$ cat config.mk
export PLATFORM = ihp-sg13g2
export DESIGN_NAME = fetch_queue_flat
export DESIGN_NICKNAME = d
export VERILOG_FILES = /design/src/rtl/core_pkg.sv /design/src/rtl/fetch_queue_if.sv /design/src/rtl/fq_storage.sv /design/src/rtl/fetch_queue.sv /design/src/flat_wrapper.sv
export SDC_FILE = /design/constraint.sdc
export NUM_CORES = 1
export LEC_CHECK = 0
export BUFFER_PORTS_ARGS = -buffer_cell sg13g2_buf_1
export CAP_MARGIN = 30
export CORE_MARGIN = 24
export CORE_UTILIZATION = 36
export DETAILED_ROUTE_END_ITERATION = 12
export HOLD_SLACK_MARGIN = 0.05
export PLACE_DENSITY = 0.59
export SLEW_MARGIN = 10
export SYNTH_ARGS = -nofsm -noshare
export SYNTH_HDL_FRONTEND = slang
export SYNTH_SLANG_ARGS = --single-unit
export TNS_END_PERCENT = 1
$ cat constraint.sdc
create_clock -name clk -period 2.6 [get_ports clk]
set_clock_uncertainty 0.2 [all_clocks]
set_input_delay 0.39 -clock clk [delete_from_list [all_inputs] [get_ports clk]]
set_output_delay 0.39 -clock clk [all_outputs]
set_load 0.005 [all_outputs]
$ cat src/rtl/core_pkg.sv
// Shared core definitions: data widths, the canonical NOP, and the
// {PC, instruction} fetch entry used by the fetch queue and decode.
package core_pkg;

   localparam int unsigned XLEN = 64;
   localparam int unsigned ILEN = 32;

   // addi x0, x0, 0
   localparam logic [ILEN-1:0] NOP_INSTR = 32'h00000013;

   typedef struct packed {
      logic [XLEN-1:0] pc;
      logic [ILEN-1:0] instr;
   } fetch_entry_t;

   localparam int unsigned FETCH_ENTRY_W = XLEN + ILEN;

endpackage

$ cat src/rtl/fetch_queue_if.sv
// Fetch-to-decode handshake bundle. The master side is the fetch unit
// (push side, flush, decode's ready); the slave side is the fetch queue.
interface fetch_queue_if;
   import core_pkg::*;

   logic            push_valid;
   logic [XLEN-1:0] push_pc;
   logic [ILEN-1:0] push_instr;
   logic            push_ready;
   logic            flush;
   logic            pop_valid;
   logic [XLEN-1:0] pop_pc;
   logic [ILEN-1:0] pop_instr;
   logic            pop_illegal;
   logic            pop_ready;

   modport master (
      output push_valid, push_pc, push_instr, flush, pop_ready,
      input  push_ready, pop_valid, pop_pc, pop_instr, pop_illegal
   );

   modport slave (
      input  push_valid, push_pc, push_instr, flush, pop_ready,
      output push_ready, pop_valid, pop_pc, pop_instr, pop_illegal
   );

endinterface

$ cat src/rtl/fq_storage.sv
// DEPTH x {PC, instruction} register array for the fetch queue.
// One synchronous write port, one asynchronous read port, no reset.
module fq_storage
   import core_pkg::*;
#(
   parameter int unsigned DEPTH = 4,
   parameter int unsigned AW    = $clog2(DEPTH)
) (
   input  logic          clk,
   input  logic          wr_en,
   input  logic [AW-1:0] wr_addr,
   input  fetch_entry_t  wr_data,
   input  logic [AW-1:0] rd_addr,
   output fetch_entry_t  rd_data
);

   logic [FETCH_ENTRY_W-1:0] mem_q [DEPTH];

   // Write the pushed entry at the write pointer.
   always_ff @(posedge clk) begin
      if (wr_en) begin
         mem_q[wr_addr] <= wr_data;
      end
   end

   assign rd_data = mem_q[rd_addr];

endmodule

$ cat src/rtl/fetch_queue.sv
// Fetch queue: decouples instruction fetch from decode with an in-order
// {PC, instruction} FIFO, a valid/ready handshake on both sides, and a
// flush that discards all entries.
// Optional macro FETCH_QUEUE_BYPASS_EN: when the queue is empty, an incoming
// entry is presented to decode combinationally and consumed without being
// stored if decode is ready.
module fetch_queue
   import core_pkg::*;
#(
   parameter int unsigned     DEPTH = 4,
   parameter logic [ILEN-1:0] NOP   = NOP_INSTR
) (
   input  logic         clk,
   input  logic         rst,
   fetch_queue_if.slave bus
);

   localparam int unsigned AW         = $clog2(DEPTH);
   localparam logic [AW:0] FULL_COUNT = (AW + 1)'(DEPTH);

   logic [AW-1:0]   wr_ptr_q, wr_ptr_d;
   logic [AW-1:0]   rd_ptr_q, rd_ptr_d;
   logic [AW:0]     count_q, count_d;
   logic            empty, full, bypass, wr_en, rd_en;
   fetch_entry_t    wr_entry, head;
   logic [ILEN-1:0] out_instr;

   assign empty = (count_q == '0);
   assign full  = (count_q == FULL_COUNT);

`ifdef FETCH_QUEUE_BYPASS_EN
   assign bypass = empty && bus.push_valid && !bus.flush;
`else
   assign bypass = 1'b0;
`endif

   // A bypassed entry taken by decode in the same cycle is never stored.
   assign wr_en = bus.push_valid && !full && !bus.flush && !(bypass && bus.pop_ready);
   assign rd_en = !empty && bus.pop_ready && !bus.flush;

   assign wr_entry = '{pc: bus.push_pc, instr: bus.push_instr};

   fq_storage #(
      .DEPTH (DEPTH),
      .AW    (AW)
   ) u_storage (
      .clk     (clk),
      .wr_en   (wr_en),
      .wr_addr (wr_ptr_q),
      .wr_data (wr_entry),
      .rd_addr (rd_ptr_q),
      .rd_data (head)
   );

   // Handshake and head outputs; the empty queue shows PC 0 and a NOP.
   always_comb begin
      bus.push_ready = !full;
      bus.pop_valid  = !empty || bypass;
      bus.pop_pc     = '0;
      out_instr      = NOP;
      if (!empty) begin
         bus.pop_pc = head.pc;
         out_instr  = head.instr;
      end else if (bypass) begin
         bus.pop_pc = bus.push_pc;
         out_instr  = bus.push_instr;
      end
      bus.pop_instr   = out_instr;
      bus.pop_illegal = bus.pop_valid && (out_instr[1:0] != 2'b11);
   end

   // Pointer and count next state; flush overrides any push or pop.
   always_comb begin
      wr_ptr_d = wr_ptr_q;
      rd_ptr_d = rd_ptr_q;
      count_d  = count_q;
      if (bus.flush) begin
         wr_ptr_d = '0;
         rd_ptr_d = '0;
         count_d  = '0;
      end else begin
         if (wr_en) wr_ptr_d = wr_ptr_q + AW'(1);
         if (rd_en) rd_ptr_d = rd_ptr_q + AW'(1);
         if (wr_en && !rd_en) begin
            count_d = count_q + (AW + 1)'(1);
         end else if (!wr_en && rd_en) begin
            count_d = count_q - (AW + 1)'(1);
         end
      end
   end

   // Pointer and count registers.
   always_ff @(posedge clk or posedge rst) begin
      if (rst) begin
         wr_ptr_q <= '0;
         rd_ptr_q <= '0;
         count_q  <= '0;
      end else begin
         wr_ptr_q <= wr_ptr_d;
         rd_ptr_q <= rd_ptr_d;
         count_q  <= count_d;
      end
   end

endmodule

$ cat src/flat_wrapper.sv
// flat-port wrapper written by rule: the top's interface ports become plain ports
module fetch_queue_flat import core_pkg::*;
#(
   parameter int unsigned     DEPTH = 4,
   parameter logic [ILEN-1:0] NOP   = NOP_INSTR
)
  (clk, rst, bus_push_valid, bus_push_pc, bus_push_instr, bus_flush, bus_pop_ready, bus_push_ready, bus_pop_valid, bus_pop_pc, bus_pop_instr, bus_pop_illegal);
  fetch_queue_if bus_i ();
  input  logic clk;
  input  logic rst;
  input wire logic [$bits(bus_i.push_valid)-1:0] bus_push_valid;
  input wire logic [$bits(bus_i.push_pc)-1:0] bus_push_pc;
  input wire logic [$bits(bus_i.push_instr)-1:0] bus_push_instr;
  input wire logic [$bits(bus_i.flush)-1:0] bus_flush;
  input wire logic [$bits(bus_i.pop_ready)-1:0] bus_pop_ready;
  output wire logic [$bits(bus_i.push_ready)-1:0] bus_push_ready;
  output wire logic [$bits(bus_i.pop_valid)-1:0] bus_pop_valid;
  output wire logic [$bits(bus_i.pop_pc)-1:0] bus_pop_pc;
  output wire logic [$bits(bus_i.pop_instr)-1:0] bus_pop_instr;
  output wire logic [$bits(bus_i.pop_illegal)-1:0] bus_pop_illegal;
  assign bus_i.push_valid = bus_push_valid;
  assign bus_i.push_pc = bus_push_pc;
  assign bus_i.push_instr = bus_push_instr;
  assign bus_i.flush = bus_flush;
  assign bus_i.pop_ready = bus_pop_ready;
  assign bus_push_ready = bus_i.push_ready;
  assign bus_pop_valid = bus_i.pop_valid;
  assign bus_pop_pc = bus_i.pop_pc;
  assign bus_pop_instr = bus_i.pop_instr;
  assign bus_pop_illegal = bus_i.pop_illegal;
  fetch_queue #(.DEPTH(DEPTH), .NOP(NOP)) u_core (.clk(clk), .rst(rst), .bus(bus_i));
endmodule
* Word level (Yosys, flattened, before mapping)
Memory sizes are Yosys's and may differ from the RTL's.
Cells that the tools add are included.
** Operators by class
- Add/subtract/negate cells :: 4
- Equality and inequality tests :: 2
- Muxes and demuxes :: 11
- Reductions and logical operators :: 16
** Operators by type and width (count)
- two-way mux 64 bit :: 1
- two-way mux 32 bit :: 1
- two-way mux 3 bit :: 3
- two-way mux 2 bit :: 4
- logical AND 1 bit :: 7
- logical NOT 1 bit :: 5
- adder 2 x 1 -> 2 bit, second input constant :: 2
- nonzero test 2 bit :: 2
- adder 3 x 1 -> 3 bit, second input constant :: 1
- == test 3 bit, second input constant :: 1
- logical NOT 3 bit :: 1
- nonzero test 3 bit :: 1
- subtractor 3 x 1 -> 3 bit, second input constant :: 1
- two-way mux 1 bit :: 2
- inequality test 2 bit, second input constant :: 1
** Storage, ports and cells
- Register bits :: 7
- RAM bits :: 384
- Bits of input ports :: 101
- Output and inout port bits :: 99
- Memories :: 1
** Memories
- u_core.u_storage.mem_q :: words 4, width 96, rd ports 1, clocked after memory_dff 0, wr ports 1, line fq_storage.sv:17 : logic [FETCH_ENTRY_W-1:0] mem_q [DEPTH];

* Depth between registers and ports, before layout
Gate-level depths: netlist of run 1.
- Depth in word-level cells :: 9
- Gate-level depth with buffers :: 9
- Mapped depth without buffers :: 5

* Cells and area by module
A second synthesis of run 1 with hierarchy kept.
** Unflattened totals
- Cell total of the unflattened synthesis :: 1099
- Area total of the unflattened synthesis :: 32960.4 um^2
** By module, submodules not included
- fq_storage :: instances 1, cells an instance 937, area each 31175.0 um^2, sequential area each 18811.7 um^2
- fetch_queue :: instances 1, cells an instance 162, area each 1785.4 um^2, sequential area each 342.9 um^2

* Least setup slack after synthesis of run 1
OpenSTA, ideal clock, no wires.
- Path kind :: register to output
- From :: reg u_core.rd_ptr_q[0]
- To :: out bus_pop_instr[10]
- Data arrival time :: 0.982 ns
- Slack :: 1.028 ns
- Stages on the path, launching flop included :: 5
- Path buffers :: 2
- Cells stage by stage :: dfrbpq_1 -> buf_2 -> buf_1 -> mux4_1 -> and2_1
** Between the ends
- Cells in the longest elaborated chain, start to end :: 2
** RTL lines
- start, declared :: line fetch_queue.sv:22 : logic [AW-1:0] rd_ptr_q, rd_ptr_d;
- start signal, assigned :: line fetch_queue.sv:100 : rd_ptr_q <= rd_ptr_d;
- memory read (4 x 96 bit)
- two-way mux 32 bit :: line fetch_queue.sv:61 : if (!empty) begin
- end, declared :: line flat_wrapper.sv:19 : output wire logic [$bits(bus_i.pop_instr)-1:0] bus_pop_instr;
Every way passes these cells.

* Worst setup path after layout of run 1
- From :: reg u_core.count_q[1]
- To :: out bus_pop_pc[1]
** Between the ends
- Cells in the longest elaborated chain, start to end :: 2
** RTL lines
- start, declared :: line fetch_queue.sv:23 : logic [AW:0] count_q, count_d;
- start signal, assigned :: line fetch_queue.sv:101 : count_q <= count_d;
- logical NOT 3 bit :: line fetch_queue.sv:28 : assign empty = (count_q == '0);
- two-way mux 64 bit :: line fetch_queue.sv:61
- end, declared :: line flat_wrapper.sv:18 : output wire logic [$bits(bus_i.pop_pc)-1:0] bus_pop_pc;
Every way passes these cells.

==> run metrics, run 1 <==
root buffer cell buf_16; status completed; htree depth 3; Max Root-Sink Buffers 3; drt first pass iters 4; sequential area share after synthesis 59.3%; Lkg Pwr 3320 nW; worst r2r path cells 6; Synth Warn # 1; Worst Path Buf+Inv 4; fillcell total 4,938; WHS Path Cells 1; dominant cell type by area after synthesis dfrbpq_1; worst-path fanout max 8; Detailed Route Iter0 Violations 254; drt drc 0; largest net degree at the start of global routing 9; die area 0.121 mm2; RSZ-0062 raised after global routing false; site row count 78; final hold vios 0; IO buf count 199; Fmax 453 MHz; Vias 9,909; initial antenna violation count 1; Least-Margin Pin Slew 0.523 ns; Antenna Cells 0; core area 0.0882 mm2; WL/cell 32.7 um; gr usage total 6.30%; final setup fails 0; Crit-path slowest cell buf_1; synthesized area 0.0323 mm2; CTS tree done; Multi-input gate area 0.0119 mm2; Worst EP arrival 1.62 ns; Setup crit end kind output pin; WP depth 6; GRT overflow 0; CP Launch Type flip-flop; setup TNS 0 ns; CP most frequent cell buf_1; Slew Viols, Final 0; Hold Path Class reg -> reg; maximum VDD drop 10.4 mV; CP top delay family buffers and inverters; Final min period 2.21 ns; nets@finish 1,887; final WL 58.6 mm; max-cap violations 0; final period utilization 85.0%; FF+latch count, synth 391; ANT nets after route 0; vias in the first global route 11.6k; CP peak stage delay 0.25 ns; Tapcells 0; Via density 5.53; Reg clk slew, reported paths 0.02 ns; Die X 347 um; total power 18.5 mW; gpl congestion 0.516; FF+latch area 0.0192 mm2; Pwr Density 468 mW/mm2; max-fanout violation count 0; unique cell type count in the Yosys netlist 30; die height 347 um; crit-path cells nor3_2 -> inv_2 -> buf_1 -> buf_1 -> and2_1 -> buf_1; Synth top area share 59.3%; synthesized area per cell 29.5 um2; I/O pins 200; Slew Limit Headroom 79.1%; first-pass GRT wire length 88.6 mm; clk sink count 391; CTS Buf Count 58; Area Growth Syn to Fin 22.4%; Cells after Synth 1,096; detailed placement HPWL 44.8 mm; required time of the worst setup path 2.01 ns; Crit Path Category reg -> out; worst skew pair latency 0.28 ns; ratio of cells with drive above 1 in the final layout 6.53%; Synth area leaders dfrbpq_1 59%, mux2_1 22%, mux4_1 11%; initial core utilization 36.6%
[worst register-to-register path, delay by kind of cell (launching register included)]
kind,cells,stage delay [ns]
multiplexers,1,0.23
AO/OA/AOI/OAI,1,0.22
buffers and inverters,3,0.65
AND/OR/NAND/NOR,1,0.26
flip-flops,1,0.19
[metal layers]
layer,share of wire (%),up-vias,GRT usage [%],wire length [um]
Metal1,-,5449,-,-
Metal2,54,4435,15.2,31900
Metal3,45,25,10.4,26600
Metal4,0.25,0,0,148
Metal5,0,-,0,0
[synthesized netlist by cell type (all sizes together)]
cell / count
dfrbpq: 391
mux2: 385
mux4: 96
and2: 94
buf: 82
nor2: 6
a21oi: 5
inv: 5
nand2: 4
nor2b: 4
o21ai: 4
nor4: 3
or2: 3
nor3: 2
or4: 2
xor2: 2
a21o: 1
a221oi: 1
and3: 1
and4: 1
nand2b: 1
nand3: 1
tiehi: 1
xnor2: 1
[metrics by stage]
step | hold WS, ns | std cells | cell area [um2] | utilization, % | setup WS, ns
floorplan | 0.0985 | 1479 | 35100 | - | 1.03
global placement | 0.108 | 1726 | 36600 | 41.5 | 0.436
detailed placement | 0.109 | 1726 | 36600 | 41.5 | 0.396
CTS | 0.0746 | 1792 | 39500 | 44.8 | 0.111
global route | 0.0805 | 1792 | 39500 | 44.8 | 0.125
finish | 0.113 | 1792 | 39500 | 44.8 | 0.390
[state kept, by name, indices dropped and copies added (netlist names)]
signal,count
u_core.wr_ptr_q,2
u_core.rd_ptr_q,2
u_core.u_storage.mem_q,384
u_core.count_q,3
[power breakdown]
part	switching, mW	internal, mW
Clock	1.81	3.63
Sequential	0.574	10.4
Combinational	0.679	1.38
[worst paths after layout]
kind,from,endpoint,slack [ns]
worst max-delay path,u_core.count_q[1],bus_pop_pc[1],0.39
worst min register to register,u_core.u_storage.mem_q[1][18],u_core.u_storage.mem_q[1][18],0.11
worst min-delay path,u_core.u_storage.mem_q[1][18],u_core.u_storage.mem_q[1][18],0.11
worst max register to register,u_core.count_q[2],u_core.u_storage.mem_q[1][93],0.73
min in group asynchronous,rst,u_core.wr_ptr_q[0],0.30
max in group asynchronous,rst,u_core.count_q[1],1.88
[final cells by class]
type | count | area share [%]
clock inverters | 1 | 0.0138
tie cells | 384 | 7.05
multi-input cells | 617 | 30.2
inverters | 5 | 0.0735
clock buffers | 65 | 7.46
flip-flops and latches | 391 | 48.5
repair buffers | 329 | 6.72
[cells in the final DEF (no fill, tap or decap), types with 2 or more instances in the layout]
cell type,count
dfrbpq_1,391
mux2_1,385
tiehi,384
buf_1,282
mux4_1,96
and2_1,94
buf_16,65
buf_2,32
buf_8,11
a21oi_1,5
inv_1,5
nor2_1,5
nor2b_1,4
o21ai_1,4
nand2_1,4
buf_4,4
or2_1,3
or4_1,2
xor2_1,2
nor4_2,2
[cells by family after synthesis]
| kind of cell | share of synthesized area (%) |
|---|---|
| other cells | 0.0225 |
| xor+xnor | 0.135 |
| simple gates | 3.55 |
| mux | 33.0 |
| buf+inv | 3.65 |
| compound gates | 0.337 |
| flops | 59.3 |
[what timing repair did]
action | in CTS | in global routing
gates resized for setup | 0 | 1
setup endpoints to repair | 0 | 16
hold buffers | 0 | 0
hold endpoints to repair | 0 | 0
setup buffers | 0 | 0
(Power assumes the default switching activity.)
==> run 2: changes to the inputs <==
clock period = 2.05 ns   (was 2.6 ns; I/O delays follow)
==> run metrics, run 2 (same netlist as run 1, synthesis figures left out) <==
final hold vios 0; max-fanout violation count 0; CTS tree done; vias in the first global route 11.8k; largest net degree at the start of global routing 9; R2R Setup Slk 0.32 ns; required time of the worst setup path 1.54 ns; Worst EP arrival 1.39 ns; site row count 78; drt drc 0; final setup fails 0; Least-Margin Pin Slew 0.296 ns; Via density 5.43; Psw 3.90 mW; Antenna Cells 0; total power 23.6 mW; nets@finish 1,989; Final min period 1.90 ns; die height 347 um; Setup crit end kind output pin; Lkg Pwr 3250 nW; ANT nets after route 0; leading cell types in the layout, fill and taps excluded 389 x dfrbpq_1, 385 x mux2_1, 384 x tiehi; htree depth 3; Pwr Density 574 mW/mm2; Post-Route Utilization 46.6%; setup TNS 0 ns; root buffer cell buf_16; Slew Limit Headroom 88.2%; Die X 347 um; RSZ-0062 raised after global routing false; worst-path fanout max 7; Area Growth Syn to Fin 27.3%; first-pass GRT wire length 89.2 mm; WL/cell 31.5 um; internal power 19.7 mW; biggest regs u_core.u_storage.mem_q: 384 flops, u_core.count_q: 3 flops; gpl congestion 0.514; Clock power frac 29.3%; ratio of cells with drive above 1 in the final layout 6.97%; detailed placement HPWL 44.9 mm; CP Launch Type flip-flop; Flop pwr share 59.1%; initial antenna violation count 1; initial core utilization 36.6%; drt first pass iters 4; core area 0.0882 mm2; Tapcells 0; I/O pins 200; GRT overflow 0; gr usage total 6.39%; Slew Viols, Final 0; IO buf count 199; combinational power share 11.6%; Largest register FFs 384; Fmax 528 MHz; Max Root-Sink Buffers 3; die area 0.121 mm2; CTS Buf Count 58; Final Instance Area 0.0411 mm2; Top reg by flops u_core.u_storage.mem_q; final period utilization 92.5%; max-cap violations 0; Net Sw Frac 16.5%; status completed; final WL 59.6 mm; maximum VDD drop 5.59 mV; Vias 10.3k; Detailed Route Iter0 Violations 329; Hold Path Class in -> reg; hold_ws 0.0967 ns; clk sink count 391; Placed Area 0.0366 mm2; Reg clk slew, reported paths 0.02 ns; leading cell type in the layout, fill and taps excluded dfrbpq_1; Crit Path Category reg -> out; fillcell total 4,843; worst skew pair latency 0.29 ns
[run 2: cell types whose count changed in the layout (fill, tap and decap cells not counted)]
| cell | before | now |
|---|---|---|
| buf_1 | 282 | 277 |
| buf_2 | 32 | 45 |
| buf_4 | 4 | 8 |
| buf_8 | 11 | 7 |
| dfrbpq_1 | 391 | 389 |
| dfrbpq_2 | 0 | 2 |
| dlygate4sd3_1 | 0 | 94 |
[run 2: path summary, 6_finish.rpt]
kind                                                  to                     startpoint  depth (start not counted)
setup reg to reg           u_core.u_storage.mem_q[0][41]              u_core.count_q[2]                          6
hold reg to reg            u_core.u_storage.mem_q[0][29]  u_core.u_storage.mem_q[0][29]                          1
max in group asynchronous              u_core.count_q[1]                            rst                          2
setup / recovery                       bus_pop_instr[18]             u_core.rd_ptr_q[0]                          5
hold / removal             u_core.u_storage.mem_q[2][68]                bus_push_pc[36]                          2
min in group asynchronous             u_core.wr_ptr_q[0]                            rst                          2
[run 2: what timing repair did]
item | in CTS | in global routing
setup buffers | 0 | 2
hold buffers | 94 | 0
pin swaps | 0 | 1
gates cloned | 0 | 0
endpoints found under the hold margin | 362 | 0
gates resized for setup | 4 | 1
endpoints found under the setup margin | 64 | 43
[run 2: power groups by stage]
stage | logic (mW) | registers (mW) | clock network, mW
2_1_floorplan | 2.09 | 13.7 | 0
3_3_place_gp | 2.60 | 14.0 | 0
3_5_place_dp | 2.63 | 14.1 | 0
4_1_cts | 2.78 | 14.0 | 7.02
5_1_grt | 3.00 | 14.1 | 7.28
6_report | 2.73 | 14.0 | 6.92
[run 2: final cells by class]
cell class	instances	area (um2)	share of cell area (%)
clock buffers	65	2950	7.17
multi-input cells	617	11900	29.1
clock inverters	1	5.44	0.0132
inverters	5	29.0	0.0706
tie cells	384	2790	6.78
flip-flops and latches	391	19200	46.6
repair buffers	431	4230	10.3
[run 2: critical path, stage by stage (launching register included)]
cell,delay (ns)
dfrbpq_2,0.27
buf_4,0.18
buf_4,0.16
mux4_1,0.30
and2_1,0.10
buf_1,0.08
[run 2: routing by layer]
layer,wire length [um],global-route usage [%],part of all wire [%]
Metal3,26900,10.7,45
Metal2,32600,15.3,55
Metal4,132,0,0.22
Metal5,0,0,0
[run 2: through the flow]
| step | instances | worst slack, ns |
|---|---|---|
| after floorplan | 1479 | 0.560 |
| after global placement | 1732 | 0.159 |
| after global routing | 1894 | 0.0116 |
| final | 1894 | 0.155 |
| after detailed placement | 1732 | 0.122 |
| after CTS | 1892 | 0.0228 |
==> run 3: changes to the inputs <==
CORE_MARGIN = not set   (was 24)
==> run metrics, run 3 (same netlist as run 1, synthesis figures left out) <==
GRT overflow 0; worst slack, placed 0.124 ns; worst-path fanout max 7; combinational power share 11.6%; I/O pins 200; required time of the worst setup path 1.54 ns; Vias 10.3k; ANT nets after route 0; gpl congestion 0.492; CP most frequent cell buf_1; IO buf count 199; setup TNS 0 ns; Reg clk slew, reported paths 0.03 ns; final hold vios 0; hold_ws 0.114 ns; RSZ-0062 raised after global routing false; max-cap violations 0; initial core utilization 36.6%; core area 0.0882 mm2; max-fanout violation count 0; CP peak stage delay 0.29 ns; Fmax 529 MHz; internal power 19.7 mW; Tapcells 0; Clock power frac 29.3%; die area 0.112 mm2; Slew Limit Headroom 88.2%; worst skew pair latency 0.29 ns; vias in the first global route 11.8k; ratio of cells with drive above 1 in the final layout 6.88%; clk sink count 391; maximum VDD drop 9.59 mV; Flop pwr share 59.1%; Crit-path slowest cell dfrbpq_1; WL/cell 30.9 um; leading cell types in the layout, fill and taps excluded 390 x dfrbpq_1, 385 x mux2_1, 384 x tiehi; drt first pass iters 4; initial antenna violation count 0; detailed placement HPWL 43.9 mm; Placed Area 0.0367 mm2; fillcell total 4,849; Final Worst Setup Slack 0.161 ns; first-pass GRT wire length 88.0 mm; root buffer cell buf_16; final period utilization 92.2%; Worst EP arrival 1.38 ns; FF+latch area 0.0192 mm2; Max Root-Sink Buffers 3; Detailed Route Iter0 Violations 298; biggest regs u_core.u_storage.mem_q: 384 flops, u_core.count_q: 3 flops; drt drc 0; Psw 3.92 mW; leading cell type in the layout, fill and taps excluded dfrbpq_1; Lkg Pwr 3250 nW; site row count 78; Largest register FFs 384; status completed; die height 334 um; Area Growth Syn to Fin 27.7%; Via density 5.43; crit-path cells buf_4 -> buf_1 -> mux4_1 -> and2_1 -> buf_1; Antenna Cells 0; Crit Path Category reg -> out; Die X 334 um; Final Instance Area 0.0412 mm2; htree depth 3; CTS Buf Count 58; nets@finish 1,985; largest net degree at the start of global routing 9; Least-Margin Pin Slew 0.296 ns; Final min period 1.89 ns; final WL 58.3 mm; Net Sw Frac 16.6%; final setup fails 0; gr usage total 6.76%; Multi-input gate area 0.0119 mm2; Pwr Density 573 mW/mm2; Setup crit end kind output pin; CP Launch Type flip-flop; Hold Path Class reg -> reg; CTS tree done; Slew Viols, Final 0; Top reg by flops u_core.u_storage.mem_q
-- run 3: layer usage --
| metal | GRT usage (%) | wire (um) | vias to the layer above |
|---|---|---|---|
| Metal1 | - | - | 5641 |
| Metal3 | 11.0 | 26000 | 40 |
| Metal4 | 0 | 190 | 0 |
| Metal2 | 16.5 | 32100 | 4579 |
| Metal5 | 0 | 0 | - |
-- run 3: path summary, 6_finish.rpt --
check / start / to / slack [ns] / cells after the start
hold reg to reg: u_core.u_storage.mem_q[0][58] / u_core.u_storage.mem_q[0][58] / 0.11 / 1
min in group asynchronous: rst / u_core.rd_ptr_q[0] / 0.27 / 2
setup / recovery: u_core.rd_ptr_q[1] / bus_pop_instr[30] / 0.16 / 5
setup reg to reg: u_core.count_q[2] / u_core.u_storage.mem_q[0][39] / 0.30 / 6
hold / removal: u_core.u_storage.mem_q[0][58] / u_core.u_storage.mem_q[0][58] / 0.11 / 1
max in group asynchronous: rst / u_core.count_q[2] / 1.36 / 2
-- run 3: power groups by stage --
stage / clock network, mW / logic (mW) / registers, mW
5_1_grt: 7.30 / 3.00 / 14.1
4_1_cts: 7.02 / 2.78 / 14.0
3_3_place_gp: 0 / 2.59 / 14.0
6_report: 6.92 / 2.73 / 14.0
3_5_place_dp: 0 / 2.63 / 14.1
2_1_floorplan: 0 / 2.09 / 13.7
-- run 3: cell type report --
cell class | count | area share, %
sequential | 391 | 46.5
multi-input combinational | 617 | 29.0
timing repair buffer | 427 | 10.5
clock buffer | 65 | 7.15
tie | 384 | 6.76
inverter | 5 | 0.0704
clock inverter | 1 | 0.0132
-- run 3: stage by stage --
stage               util (%)  instances  total power, mW
CTS                     46.7       1889             23.8
finish                  46.7       1890             23.6
global route            46.7       1890             24.4
global placement        41.6       1727             16.6
detailed placement      41.6       1727             16.7
floorplan                  -       1479             15.8
-- run 3: critical path, delay by kind of cell (launching register included) --
kind / cells / cell delay (ns)
DFF: 1 / 0.29
and+or+nand+nor: 1 / 0.09
muxes: 1 / 0.21
buffers and inverters: 3 / 0.50
-- run 3: what timing repair did --
action                     4_1_cts  5_1_grt
gates resized for setup          2        2
hold endpoints to repair       380        0
pin swaps                        0        1
hold buffers                    96        0
setup buffers                    0        1
setup endpoints to repair       57       68
